===== config.mk =====
export PLATFORM = ihp-sg13g2
export DESIGN_NAME = mbus_tx_sequencer
export DESIGN_NICKNAME = d
export VERILOG_FILES = /design/src/rtl/mbus_tx_sequencer.sv
export SDC_FILE = /design/constraint.sdc
export NUM_CORES = 1
export LEC_CHECK = 0
export BUFFER_PORTS_ARGS = -buffer_cell sg13g2_buf_2
export CAP_MARGIN = 20
export CORE_MARGIN = 24
export CORE_UTILIZATION = 55
export CTS_CLUSTER_SIZE = 5
export DETAILED_ROUTE_END_ITERATION = 12
export PLACE_DENSITY = 0.8
export SYNTH_ARGS = -nofsm -noshare
export SYNTH_HDL_FRONTEND = slang
export SYNTH_SLANG_ARGS = --single-unit

===== constraint.sdc =====
create_clock -name CLK -period 4.1 [get_ports CLK]
set_clock_uncertainty 0.2 [all_clocks]
set_input_delay 0.615 -clock CLK [delete_from_list [all_inputs] [get_ports CLK]]
set_output_delay 0.615 -clock CLK [all_outputs]
set_load 0.02 [all_outputs]

===== src/rtl/mbus_tx_sequencer.sv =====
// MBus layer-side transmit sequencer: buffers DEPTH words and sends them as one message over the
// TX_REQ/TX_ACK/TX_PEND handshake. Define MBUS_TX_RETRY_EN to re-send a failed message up to 2 extra times.
`ifndef DATA_WIDTH
`define DATA_WIDTH 32
`endif
`ifndef ADDR_WIDTH
`define ADDR_WIDTH 32
`endif

module mbus_tx_sequencer #(
  parameter int DEPTH = 4,
  parameter int PTR_W = 2
) (
  input  logic                   CLK,
  input  logic                   RESETn,
  input  logic [`DATA_WIDTH-1:0] WR_DATA,
  input  logic                   WR_EN,
  output logic                   WR_OVF,
  input  logic [`ADDR_WIDTH-1:0] MSG_ADDR,
  input  logic                   MSG_PRIORITY,
  input  logic                   START,
  output logic                   BUSY,
  output logic                   DONE,
  output logic                   DONE_FAIL,
  output logic [PTR_W:0]         WORD_CNT,
  output logic [`ADDR_WIDTH-1:0] TX_ADDR,
  output logic [`DATA_WIDTH-1:0] TX_DATA,
  output logic                   TX_REQ,
  output logic                   TX_PEND,
  output logic                   PRIORITY,
  input  logic                   TX_ACK,
  input  logic                   TX_SUCC,
  input  logic                   TX_FAIL,
  output logic                   TX_RESP_ACK
);

  typedef enum logic [2:0] {IDLE, LOAD, REQ, ACKLOW, WAIT_RES, RESP, FIN} state_t;

  localparam logic [PTR_W:0] FULL_CNT = DEPTH[PTR_W:0];
  localparam logic [PTR_W:0] ONE_CNT  = {{PTR_W{1'b0}}, 1'b1};

  state_t                 state;
  logic [PTR_W-1:0]       wr_ptr;
  logic [PTR_W-1:0]       rd_ptr;
  logic                   fail;
  logic                   resp_seen;
  logic                   push;
  logic [`DATA_WIDTH-1:0] mem [DEPTH];
`ifdef MBUS_TX_RETRY_EN
  logic [PTR_W-1:0]       sh_ptr;
  logic [PTR_W:0]         sh_cnt;
  logic [1:0]             tries;
`endif

  // Words are only accepted while idle; the buffer is frozen for the whole message.
  assign push = WR_EN && (state == IDLE) && (WORD_CNT != FULL_CNT);

  // NOTE: the word storage has no reset; validity is tracked by WORD_CNT and the pointers,
  // so clearing the array would only add reset fan-out.
  always_ff @(posedge CLK) begin
    if (push) mem[wr_ptr] <= WR_DATA;
  end

  // NOTE: every register here uses <= so all branches see the pre-edge values of state,
  // WORD_CNT and the pointers, regardless of statement order.
  always_ff @(posedge CLK or negedge RESETn) begin
    if (!RESETn) begin
      state       <= IDLE;
      wr_ptr      <= '0;
      rd_ptr      <= '0;
      fail        <= 1'b0;
      resp_seen   <= 1'b0;
      WR_OVF      <= 1'b0;
      BUSY        <= 1'b0;
      DONE        <= 1'b0;
      DONE_FAIL   <= 1'b0;
      WORD_CNT    <= '0;
      TX_ADDR     <= '0;
      TX_DATA     <= '0;
      TX_REQ      <= 1'b0;
      TX_PEND     <= 1'b0;
      PRIORITY    <= 1'b0;
      TX_RESP_ACK <= 1'b0;
`ifdef MBUS_TX_RETRY_EN
      sh_ptr      <= '0;
      sh_cnt      <= '0;
      tries       <= '0;
`endif
    end else begin
      WR_OVF    <= WR_EN && !push;
      DONE      <= 1'b0;
      DONE_FAIL <= 1'b0;

      if (push) begin
        wr_ptr   <= wr_ptr + 1'b1;
        WORD_CNT <= WORD_CNT + 1'b1;
      end

      unique case (state)
        IDLE: begin
          if (START && (WORD_CNT != '0)) begin
            TX_ADDR   <= MSG_ADDR;
            PRIORITY  <= MSG_PRIORITY;
            BUSY      <= 1'b1;
            fail      <= 1'b0;
            resp_seen <= 1'b0;
            state     <= LOAD;
`ifdef MBUS_TX_RETRY_EN
            sh_ptr    <= rd_ptr;
            sh_cnt    <= WORD_CNT + {{PTR_W{1'b0}}, push};
            tries     <= '0;
`endif
          end
        end

        LOAD: begin
          TX_DATA <= mem[rd_ptr];
          TX_PEND <= (WORD_CNT > ONE_CNT);
          TX_REQ  <= 1'b1;
          state   <= REQ;
        end

        REQ, ACKLOW: begin
          if (TX_FAIL) begin
            // Bus abort mid-message: stop requesting and go straight to acknowledging the result.
            TX_REQ      <= 1'b0;
            TX_PEND     <= 1'b0;
            TX_RESP_ACK <= 1'b1;
            fail        <= 1'b1;
            state       <= RESP;
`ifndef MBUS_TX_RETRY_EN
            rd_ptr      <= wr_ptr;
            WORD_CNT    <= '0;
`endif
          end else if (state == REQ) begin
            if (TX_ACK) begin
              TX_REQ   <= 1'b0;
              rd_ptr   <= rd_ptr + 1'b1;
              WORD_CNT <= WORD_CNT - 1'b1;
              state    <= ACKLOW;
            end
          end else begin
            // An early success on the last word is remembered so WAIT_RES does not miss it.
            if (TX_SUCC && (WORD_CNT == '0)) resp_seen <= 1'b1;
            if (!TX_ACK) begin
              if (WORD_CNT != '0) begin
                state <= LOAD;
              end else begin
                TX_PEND <= 1'b0;
                state   <= WAIT_RES;
              end
            end
          end
        end

        WAIT_RES: begin
          if (TX_SUCC || TX_FAIL || resp_seen) begin
            fail        <= TX_FAIL;
            TX_RESP_ACK <= 1'b1;
            state       <= RESP;
          end
        end

        RESP: begin
          if (!TX_SUCC && !TX_FAIL) begin
            TX_RESP_ACK <= 1'b0;
            resp_seen   <= 1'b0;
`ifdef MBUS_TX_RETRY_EN
            if (fail && (tries != 2'd2)) begin
              tries    <= tries + 2'd1;
              rd_ptr   <= sh_ptr;
              WORD_CNT <= sh_cnt;
              fail     <= 1'b0;
              state    <= LOAD;
            end else begin
              rd_ptr   <= wr_ptr;
              WORD_CNT <= '0;
              state    <= FIN;
            end
`else
            state <= FIN;
`endif
          end
        end

        FIN: begin
          DONE      <= 1'b1;
          DONE_FAIL <= fail;
          BUSY      <= 1'b0;
          state     <= IDLE;
        end

        default: state <= IDLE;
      endcase
    end
  end

endmodule


---- Yosys cells after proc, flatten, opt, wreduce, memory -nomap -nowiden ----
Memory sizes are Yosys's and may differ from the RTL's. A register that Yosys moved wholly into a read port is not among the register bits.
Index checks and enable logic that the tools add are counted.
cells by class
  muxes and demuxes ....................... 43
  shift operators ......................... 0
  $lt $le $gt $ge ......................... 1
  reductions and logical operators ........ 32
  multiply operators ...................... 0
  divide/modulo/power cells ............... 0
  equality and inequality tests ........... 21
  bitwise operators ....................... 0
  $add $sub $neg .......................... 4
operators with widths
  cell                                                             count
  3-bit two-way mux                                                13
  1-bit two-way mux                                                20
  3-bit != test, second input constant                             6
  3-bit one-hot mux with 5 select lines                            1
  2-bit != test, second input constant                             6
  4-bit AND reduction                                              3
  3-bit nonzero test                                               4
  3-bit == test, second input constant                             3
  1-bit one-hot mux with 3 select lines                            3
  4-bit != test, second input constant                             2
  2-bit nonzero test                                               4
  3-bit by 2-bit == test with 1-bit output, second input constant  2
  1-bit logical AND                                                6
  3-bit logical NOT                                                2
  2-bit two-way mux                                                3
  1-bit one-hot mux with 2 select lines                            3
  3-bit AND reduction                                              2
  6-bit AND reduction                                              1
  5-bit AND reduction                                              1
  2-bit by 1-bit adder with 2-bit output, second input constant    2
  1-bit logical NOT                                                4
  2-bit AND reduction                                              2
  3-bit by 1-bit adder with 3-bit output, second input constant    1
  3-bit by 1-bit == test with 1-bit output, second input constant  1
  other kinds (5)                                                  6
word-level totals
  bits in read-only memories .............. 0
  bits in writable memories ............... 128
  bits in latches ......................... 0
  word-level logic and storage cells ...... 117
  flip-flop bits (word level) ............. 52
  input bits .............................. 72
  memories ................................ 1
memories
  name  words  bits a word  rd ports  clocked after Yosys merged registers in  wr ports  RTL line  text
  mem   4      32           1         1                                        1         48        logic [`DATA_WIDTH-1:0] mem [DEPTH];

---- Depth between registers and ports, before layout ----
Gate-level depths: netlist of the first run.
  word-level depth ........................ 8
  mapped depth ............................ 7
  gate-level depth less buffers ........... 4

---- Worst setup path before layout of the first run ----
OpenSTA, ideal clock, no wires.
  path type ............................... input port to flip-flop
  start ................................... input WR_EN
  end ..................................... memory mem[0][0] (netlist name)
  library setup time ...................... 122 ps
  cell stages on the path ................. 4
  required time ........................... 3778 ps
  path slack .............................. 2467 ps
  data arrival time ....................... 1311 ps
  buffers on the path ..................... 1
  path through ............................ nand2_2 > nor4_2 > buf_8 > mux2_1
on the way
  word-level cells in the longest chain between the ends .. 4
RTL lines
  what                                     RTL line  text
  start, declared                          17        input logic WR_EN,
  1-bit logical AND (2 in a row)           56        assign push = WR_EN && (state == IDLE) && (WORD_CNT != FULL_CNT);
  1-bit two-way mux                        61        if (push) mem[wr_ptr] <= WR_DATA;
  1-bit two-way mux (implied by the code)  61
  end, declared                            48
No other way between the ends.

---- Final worst setup path of the first run ----
  start ................................... input WR_EN
  end ..................................... memory mem[1][8] (netlist name)
The elaborated chain is that of the path after synthesis.

==> results of run 1 <==
## critical path, delay by kind of cell
family                 cells  cell delay, ns
buffers and inverters      4            0.70
muxes                      1            0.19
and+or+nand+nor            2            0.60
## metal layers
| metal | track usage (%) | part of all wire [%] | vias up |
|---|---|---|---|
| Metal2 | 19.97 | 51 | 2707 |
| Metal4 | 0.008994 | 1.6 | 0 |
| Metal3 | 13.85 | 47 | 99 |
| Metal5 | 0 | 0 | - |
| Metal1 | - | - | 2978 |
## power by group through the flow
stage	Combinational [W]	Sequential, W	Clock (W)
global route	0.00235	0.00457	0.00268
floorplan	0.00148	0.00455	0
finish	0.00219	0.00449	0.00258
detailed placement	0.00219	0.00451	0
CTS	0.00222	0.00450	0.00260
global placement	0.00214	0.00447	0
## layout make-up
| cell class | instances | area, um^2 | area share, % |
|---|---|---|---|
| Clock buffer | 58 | 2413 | 11.31 |
| Timing Repair Buffer | 201 | 1724 | 8.079 |
| Sequential cell | 212 | 10390 | 48.68 |
| Inverter | 13 | 70.76 | 0.3317 |
| Multi-Input combinational cell | 337 | 5813 | 27.25 |
| Tie cell | 128 | 929.0 | 4.354 |
## Yosys cell counts
| library cell | instances |
|---|---|
| a21o_1 | 1 |
| a21oi_1 | 12 |
| a221oi_1 | 5 |
| a22oi_1 | 1 |
| and2_1 | 3 |
| and3_1 | 1 |
| buf_1 | 18 |
| buf_2 | 20 |
| buf_4 | 2 |
| buf_8 | 4 |
| dfrbpq_1 | 212 |
| inv_1 | 13 |
| mux2_1 | 195 |
| mux4_1 | 32 |
| nand2_1 | 9 |
| nand2_2 | 1 |
| nand2b_1 | 4 |
| nand3_1 | 6 |
| nand3b_1 | 2 |
| nand4_1 | 5 |
| nor2_1 | 15 |
| nor2_2 | 1 |
| nor2b_1 | 7 |
| nor3_1 | 8 |
| nor3_2 | 1 |
| nor4_1 | 4 |
| nor4_2 | 1 |
| o21ai_1 | 18 |
| or2_1 | 1 |
| or3_1 | 2 |
| tiehi | 1 |
| xnor2_1 | 2 |
## state kept, by name, indices dropped and copies added, names as in the netlist, 2 cells and up
register / count
TX_DATA: 32
mem: 128
state: 3
rd_ptr: 2
wr_ptr: 2
TX_ADDR: 32
WORD_CNT: 3
## cells by family (layout without fill, tap and decap cells)
group	after synthesis	in the layout	synth area share, %
AOI/OAI and AO/OA	37	37	2.204
muxes	227	227	28.47
and+or+nand+nor	71	71	3.941
buffers and inverters	57	272	3.029
xor gates and xnor gates	2	2	0.1737
other	1	128	0.04343
DFF	212	212	62.14
## layout by cell type (no fill, tap or decap), types with 2 or more instances in the layout
master | netlist | final
dfrbpq_1 | 212 | 212
mux2_1 | 195 | 195
buf_2 | 20 | 146
tiehi | 1 | 128
buf_1 | 18 | 55
buf_16 | 0 | 48
mux4_1 | 32 | 32
o21ai_1 | 18 | 18
nor2_1 | 15 | 15
inv_1 | 13 | 13
a21oi_1 | 12 | 12
buf_8 | 4 | 10
nand2_1 | 9 | 9
nor3_1 | 8 | 8
nor2b_1 | 7 | 7
nand3_1 | 6 | 6
a221oi_1 | 5 | 5
nand4_1 | 5 | 5
nor4_1 | 4 | 4
nand2b_1 | 4 | 4
and2_1 | 3 | 3
nand3b_1 | 2 | 2
or3_1 | 2 | 2
xnor2_1 | 2 | 2
## final timing paths
check | from | to | slack, ns | cells after the start
max in group asynchronous | RESETn | TX_DATA[14] | 2.36 | 5
worst min register to register | fail | DONE_FAIL | 0.07 | 1
worst min-delay path | fail | DONE_FAIL | 0.07 | 1
min in group asynchronous | RESETn | TX_ADDR[14] | 0.29 | 1
worst max-delay path | WR_EN | mem[1][8] | 1.97 | 7
worst max register to register | state[1] | mem[1][8] | 1.99 | 6
## through the flow
step | power (W) | setup WS [ns]
after detailed placement | 0.006700 | 1.618
final | 0.009268 | 1.969
after CTS | 0.009324 | 1.936
after global placement | 0.006615 | 1.698
after global routing | 0.009609 | 1.828
after floorplan | 0.006024 | 2.467
==> qor.csv, run 1 <==
metric;value;unit
Critical Path RT;4.09;ns
Leak;713.1;nW
CP Launch Type;input pin;
Slew @ Worst Pin;0.5150;ns
fraction of layout cells with a size suffix above 1;21.92;%
CTS Buf Count;52;
vias;5784;
combinational share of power;23.7;%
Layout Utilization;71.99;%
WL Metal2;15920;um
GRT Util Overall;8.301;%
top post-synthesis cells by area;dfrbpq_1 (62%), mux2_1 (21%), mux4_1 (7.3%);
Critical Path AT;2.12;ns
routed wl Metal3;14570;um
Tap Cells;0;
Hold Slack;0.07464;ns
Final min period;2.131;ns
GRT Residual Overflow;0;
die area;0.04942;mm^2
RSZ-0062 raised after global routing;false;
CP peak stage delay;0.47;ns
initial core utilization;56.39;%
FF+latch count, synth;212;
Int Power;0.007247;W
Final Cycle Share;51.97;%
Layout area overhead;27.66;%
power per cell area;434.4;mW/mm^2
post_cts resized;0;
Critical Path Fanout Max;8;
drt pass-1 iters;4;
Yosys Warn Count;1;
Rel. slew slack;79.46;%
status;finished clean;
DRT iter0 DRCs;237;
die extent in x;222.3;um
n_diodes;0;
Flop pwr share;48.5;%
post-route insts no fill;949;
WS Path Type;in2reg;
io pins;147;
Layout fillers;1163;
clock latency on the worst-skew pair;0.31;ns
Hold Path Class;reg2reg;
highest-delay cell along the critical path;nand4_1;
initial antenna violation count;0;
maximum root-to-sink buffer count;3;
placed cells;891;
final setup vio count;0;
vias per inst;6.095;
Die Span Y;222.3;um
CTS tree;done;
Placeable Area;0.02964;mm^2
highest clock rate;0.4693;GHz
post-synth top area cell;dfrbpq_1;
Yosys top cell area share;62.14;%
Mean Syn Cell Area;27.53;um^2
count of pins over their slew limit;0;
post-DP HPWL;23550;um
Worst Setup End Kind;flop;
hold_buf cts;0;
max cap viols;0;
vias in the first global route;6385;
Clock power frac;27.9;%
P_sw;0.002020;W
synth unique cells;32;
CP dominant cell by count;buf_1;
first-pass GRT wire length;46930;um
Final GP Congestion;0.5874;
setup tns final;0;ns
I/O Buffers;146;
Row Count;45;
largest net degree at the start of global routing;9;
Syn Std Cell Area;0.01671;mm^2
CTS root buf;buf_8;
Routed Wire Length;30990;um
Clock Pin Slew Worst Setup and Hold Paths;0.02;ns
Nets;1017;
htree depth;3;
WL Metal4;500;um
Seq/Total Area, Yosys;62.14;%
setup bufs post-CTS;0;
cells after synthesis;607;
clk sinks;212;
worst ir drop on vdd;4.521;mV
max-fanout violation count;0;
critical path, cell by cell;buf_2, inv_1, nor2_2, nand4_1, buf_1, buf_1, mux2_1;
# DRC;0;
DP Area;0.01892;mm^2
post-route ant nets;0;
switching share of total power;21.80;%
Final Hold Viols;0;
design area;0.02134;mm^2
WL/cell;32.65;um
Note: power is estimated with default switching activity, not from simulation.
==> run 2, diff against run 1 <==
--- a/config.mk
+++ b/config.mk
@@ -8,10 +8,10 @@
 export BUFFER_PORTS_ARGS = -buffer_cell sg13g2_buf_2
 export CAP_MARGIN = 20
 export CORE_MARGIN = 24
-export CORE_UTILIZATION = 55
+export CORE_UTILIZATION = 51
 export CTS_CLUSTER_SIZE = 5
 export DETAILED_ROUTE_END_ITERATION = 12
-export PLACE_DENSITY = 0.8
+export PLACE_DENSITY = 0.78
 export SYNTH_ARGS = -nofsm -noshare
 export SYNTH_HDL_FRONTEND = slang
 export SYNTH_SLANG_ARGS = --single-unit
==> constraint.sdc (replaced) <==
create_clock -name CLK -period 1.95 [get_ports CLK]
set_clock_uncertainty 0.2 [all_clocks]
set_input_delay 0.2925 -clock CLK [delete_from_list [all_inputs] [get_ports CLK]]
set_output_delay 0.2925 -clock CLK [all_outputs]
set_load 0.02 [all_outputs]
==> qor.csv, run 2 (synthesis gave the netlist of run 1 again) <==
metric;value;unit;change
die area;0.05245;mm^2;+6.1%
vias per inst;5.703;;-6.4%
final setup vio count;0;;unchanged
FF-to-FF path depth;6;;unchanged
Layout area overhead;34.90;%;
post-DP HPWL;22430;um;-4.8%
Final Hold Viols;0;;unchanged
highest clock rate;0.6135;GHz;
Die Span Y;229.0;um;+3.0%
max cap viols;0;;unchanged
CTS Buf Count;52;;unchanged
die extent in x;229.0;um;+3.0%
RSZ-0062 raised after global routing;false;;
Routed Wire Length;32560;um;+5.1%
Biggest register;mem;;
Worst Setup End Kind;flop;;
r2r setup slk;0.32;ns;-1.67 ns
vias in the first global route;6548;;+2.6%
Row Count;47;;+4.4%
Layout Utilization;70.13;%;-1.9 points
commonest non-fill, non-tap cells in the layout;dfrbpq_1 (212), mux2_1 (195), buf_2 (159);;
vias;5863;;+1.4%
Final Cycle Share;83.59;%;
worst setup path endpoint;mem[1][19];;
WS Path Type;reg2reg;;
Leak;822.9;nW;+15%
Tap Cells;0;;unchanged
GRT Util Overall;8.247;%;-0.053 points
DR top layer;Metal4;;
power per cell area;872.7;mW/mm^2;+100%
Critical Path Fanout Max;8;;unchanged
worst ir drop on vdd;11.71;mV;+160%
Placeable Area;0.03215;mm^2;+8.5%
setup bufs post-CTS;0;;unchanged
status;finished clean;;
post-route ant nets;0;;unchanged
count of pins over their slew limit;0;;unchanged
n_diodes;0;;unchanged
I/O Buffers;146;;unchanged
initial antenna violation count;0;;unchanged
WL Metal4;282;um;-44%
Final min period;1.630;ns;
routed wl Metal3;15690;um;+7.7%
Slew @ Worst Pin;0.4094;ns;-0.1056 ns
setup tns final;0;ns;unchanged
Layout fillers;1251;;+7.6%
largest net degree at the start of global routing;9;;unchanged
drt pass-1 iters;6;;+2
Hold Path Class;in2reg;;
maximum root-to-sink buffer count;3;;unchanged
initial core utilization;51.98;%;-4.4 points
DRT iter0 DRCs;182;;-23%
Rel. slew slack;83.67;%;+4.2 points
max-fanout violation count;0;;unchanged
first-pass GRT wire length;49280;um;+5.0%
htree depth;3;;unchanged
CP startpoint;state[1];;
hold_buf cts;66;;+66
WL Metal2;16590;um;+4.2%
Hold Crit Depth;2;;+1
io pins;147;;unchanged
commonest non-fill, non-tap cell in the layout;dfrbpq_1;;
post_cts resized;0;;unchanged
GRT Residual Overflow;0;;unchanged
worst flop-to-flop path startpoint;state[1];;
fraction of layout cells with a size suffix above 1;21.69;%;-0.23 points
reg2reg end;mem[1][19];;
Clock Pin Slew Worst Setup and Hold Paths;0.02;ns;about the same
Final GP Congestion;0.5791;;-1.4%
Nets;1096;;+7.8%
# DRC;0;;unchanged
CP Launch Type;flop;;
CTS tree;done;;
clk sinks;212;;unchanged
WL/cell;31.68;um;-3.0%
number of flip-flops in the largest register;128;;unchanged
Critical Path RT;1.94;ns;-2.15 ns
post-route insts no fill;1028;;+8.3%
placed cells;904;;+1.5%
clock latency on the worst-skew pair;0.31;ns;about the same
CTS root buf;buf_8;;
Critical Path AT;1.62;ns;-0.50 ns
Regs by FF count;mem x128, TX_ADDR x32, TX_DATA x32;;
## run 2: cell types whose count changed in the layout (fill, tap and decap cells not counted), sizes merged
cell / change
buf: +13
dlygate4sd3: +66
## run 2: layout make-up
class | instances | area (um^2) | share of cell area, %
repair buffers | 280 | 2934 | 13.01
inverters | 13 | 70.76 | 0.3139
tie cells | 128 | 929.0 | 4.120
multi-input cells | 337 | 5813 | 25.78
flip-flops and latches | 212 | 10390 | 46.06
clock buffers | 58 | 2413 | 10.70
## run 2: worst min-delay path by stage
stage                            from    endpoint  slack, ns
after floorplan                  fail   DONE_FAIL       0.05
after global placement           fail   DONE_FAIL       0.07
after detailed placement         fail   DONE_FAIL       0.07
after CTS                 WR_DATA[22]  mem[2][22]      0.003
after global routing      WR_DATA[22]  mem[0][22]      0.002
final                     WR_DATA[22]  mem[2][22]       0.02
## run 2: layer usage
metal | vias up | GRT usage, %
Metal5 | - | 0
Metal4 | 0 | 0.07576
Metal3 | 60 | 13.89
Metal2 | 2676 | 19.62
Metal1 | 3127 | -
## run 2: where the power goes
part           switching [W]  internal, W  total (W)
sequential          0.000777      0.00868    0.00946
combinational        0.00201      0.00273    0.00474
clock                0.00156      0.00392    0.00548
## run 2: per-stage QoR
step           power [W]  hold WS [ns]  setup slack, ns  cell area [um^2]
3_3_place_gp     0.01398       0.06731           0.3280             19050
2_1_floorplan    0.01266       0.05428           0.5114             17630
5_1_grt          0.02040      0.001640           0.2095             22550
3_5_place_dp     0.01407       0.06719           0.2830             19050
6_report         0.01968       0.02251           0.3200             22550
4_1_cts          0.01968      0.002714           0.3000             22550
## run 2: critical path, cell delays in order, from the launching register on
cell      delay, ns
dfrbpq_1       0.22
or3_1          0.21
nor2_2         0.14
nand4_1        0.18
buf_1          0.20
buf_2          0.19
mux2_1         0.17
==> run 3, diff against run 2 <==
--- a/config.mk
+++ b/config.mk
@@ -8,10 +8,10 @@
 export BUFFER_PORTS_ARGS = -buffer_cell sg13g2_buf_2
 export CAP_MARGIN = 20
 export CORE_MARGIN = 24
-export CORE_UTILIZATION = 51
+export CORE_UTILIZATION = 55
 export CTS_CLUSTER_SIZE = 5
 export DETAILED_ROUTE_END_ITERATION = 12
-export PLACE_DENSITY = 0.78
+export PLACE_DENSITY = 0.8
 export SYNTH_ARGS = -nofsm -noshare
 export SYNTH_HDL_FRONTEND = slang
 export SYNTH_SLANG_ARGS = --single-unit
==> constraint.sdc (replaced) <==
create_clock -name CLK -period 1.7 [get_ports CLK]
set_clock_uncertainty 0.2 [all_clocks]
set_input_delay 0.255 -clock CLK [delete_from_list [all_inputs] [get_ports CLK]]
set_output_delay 0.255 -clock CLK [all_outputs]
set_load 0.02 [all_outputs]
==> qor.csv, run 3 (synthesis gave the netlist of run 1 again) <==
metric;value;unit;change
status;finished clean;;
# DRC;0;;unchanged
Placeable Area;0.02964;mm^2;-7.8%
Critical Path RT;1.69;ns;-0.25 ns
CP startpoint;WR_EN;;
Rel. slew slack;81.50;%;-2.2 points
critical path, cell by cell;dlygate4sd3_1, buf_2, inv_1, nor2_2, nand4_1, buf_2, buf_1, mux2_1;;
Regs by FF count;mem x128, TX_ADDR x32, TX_DATA x32;;
GRT Util Overall;9.606;%;+1.4 points
Hold Crit Depth;1;;-1
setup bufs post-CTS;0;;unchanged
post-route insts no fill;1035;;+0.68%
Slew @ Worst Pin;0.4638;ns;+0.05444 ns
Die Span Y;222.3;um;-2.9%
Nets;1103;;+0.64%
CTS Buf Count;52;;unchanged
WL/cell;34.73;um;+9.7%
final setup vio count;0;;unchanged
commonest non-fill, non-tap cell in the layout;dfrbpq_1;;
Routed Wire Length;35950;um;+10%
Row Count;45;;-4.3%
initial antenna violation count;1;;+1
highest-delay cell along the critical path;dlygate4sd3_1;;
worst flop-to-flop path startpoint;state[1];;
highest clock rate;0.6178;GHz;
Critical Path AT;1.61;ns;about the same
placed cells;909;;+0.55%
Clock Pin Slew Worst Setup and Hold Paths;0.02;ns;about the same
CP delay by family, top;buffers and inverters;;
clk sinks;212;;unchanged
number of flip-flops in the largest register;128;;unchanged
htree depth;3;;unchanged
max cap viols;0;;unchanged
reg2reg end;mem[0][8];;
max-fanout violation count;0;;unchanged
Layout fillers;1028;;-18%
Critical Path Fanout Max;6;;-2
WS Path Type;in2reg;;
FF-to-FF path depth;6;;unchanged
vias;6309;;+7.6%
vias in the first global route;6811;;+4.0%
post-DP HPWL;24050;um;+7.2%
Hold Path Sink;DONE_FAIL;;
DP Area;0.01917;mm^2;+0.63%
commonest non-fill, non-tap cells in the layout;dfrbpq_1 (212), mux2_1 (195), buf_2 (165);;
CTS tree;done;;
count of pins over their slew limit;0;;unchanged
GRT Residual Overflow;0;;unchanged
CP dominant cell by count;buf_2;;
Hold Slack;0.08709;ns;+0.06458 ns
setup tns final;0;ns;unchanged
maximum root-to-sink buffer count;3;;unchanged
Worst Setup End Kind;flop;;
Multi-input gate area;0.005813;mm^2;unchanged
n_diodes;0;;unchanged
CP peak stage delay;0.35;ns;+0.13 ns
WP buf/inv;5;;+3
worst ir drop on vdd;13.04;mV;+11%
vias per inst;6.096;;+6.9%
clock latency on the worst-skew pair;0.31;ns;about the same
DRT iter0 DRCs;332;;+82%
die area;0.04942;mm^2;-5.8%
post-route ant nets;0;;unchanged
hold path startpoint;fail;;
fraction of layout cells with a size suffix above 1;22.61;%;+0.92 points
first-pass GRT wire length;53590;um;+8.7%
Layout area overhead;35.82;%;
RSZ-0062 raised after global routing;false;;
CP Launch Type;input pin;;
power per cell area;1006;mW/mm^2;+15%
Hold Path Class;reg2reg;;
Final min period;1.619;ns;
design area;0.02270;mm^2;+0.68%
Final GP Congestion;0.5877;;+1.5%
largest net degree at the start of global routing;9;;unchanged
Tap Cells;0;;unchanged
Reg area;0.01039;mm^2;unchanged
I/O Buffers;146;;unchanged
r2r setup slk;0.09;ns;-0.23 ns
post_cts resized;0;;unchanged
Biggest register;mem;;
drt pass-1 iters;4;;-2
die extent in x;222.3;um;-2.9%
CTS root buf;buf_8;;
Final Cycle Share;95.22;%;
initial core utilization;56.39;%;+4.4 points
Leak;665.5;nW;-19%
io pins;147;;unchanged
Final Hold Viols;0;;unchanged
[run 3: cell types whose count changed in the layout (fill, tap and decap cells not counted)]
cell	change
buf_1	-6
buf_2	+6
buf_4	+1
buf_8	+4
dlygate4sd3_1	+2
[run 3: worst max path at each step]
stage	end	slack [ns]	cells after the start
2_1_floorplan	mem[0][0]	0.26	6
3_3_place_gp	mem[0][17]	0.18	6
3_5_place_dp	mem[0][17]	0.11	6
4_1_cts	mem[3][25]	0.09	8
5_1_grt	mem[1][21]	0.02	8
6_report	mem[3][25]	0.08	8
[run 3: through the flow]
stage                     total power (W)  utilization, %  worst slack, ns
final                             0.02283           76.58          0.08132
after global routing              0.02360           76.58          0.02056
after CTS                         0.02274           76.58          0.08509
after detailed placement          0.01628           64.70           0.1126
after global placement            0.01606           64.70           0.1761
after floorplan                   0.01453               -           0.2614
[run 3: metal layers]
layer | wire length, um | GRT usage (%)
Metal2 | 19470 | 24.89
Metal3 | 15500 | 14.48
Metal4 | 983 | 0.2338
Metal5 | 0 | 0
[run 3: timing repair]
| action | CTS | global route |
|---|---|---|
| endpoints found under the hold margin | 165 | 0 |
| endpoints found under the setup margin | 0 | 0 |
| hold buffers | 68 | 0 |
[run 3: area by class of cell]
cell class,instances,share of cell area [%]
multi-input cells,337,25.61
repair buffers,287,13.60
clock buffers,58,10.63
flip-flops and latches,212,45.76
inverters,13,0.3118
tie cells,128,4.093
[run 3: report_power, final]
part,switching (W),internal [W]
clock network,0.00181,0.00450
registers,0.000971,0.00996
logic,0.00239,0.00320
total,0.00517,0.0177
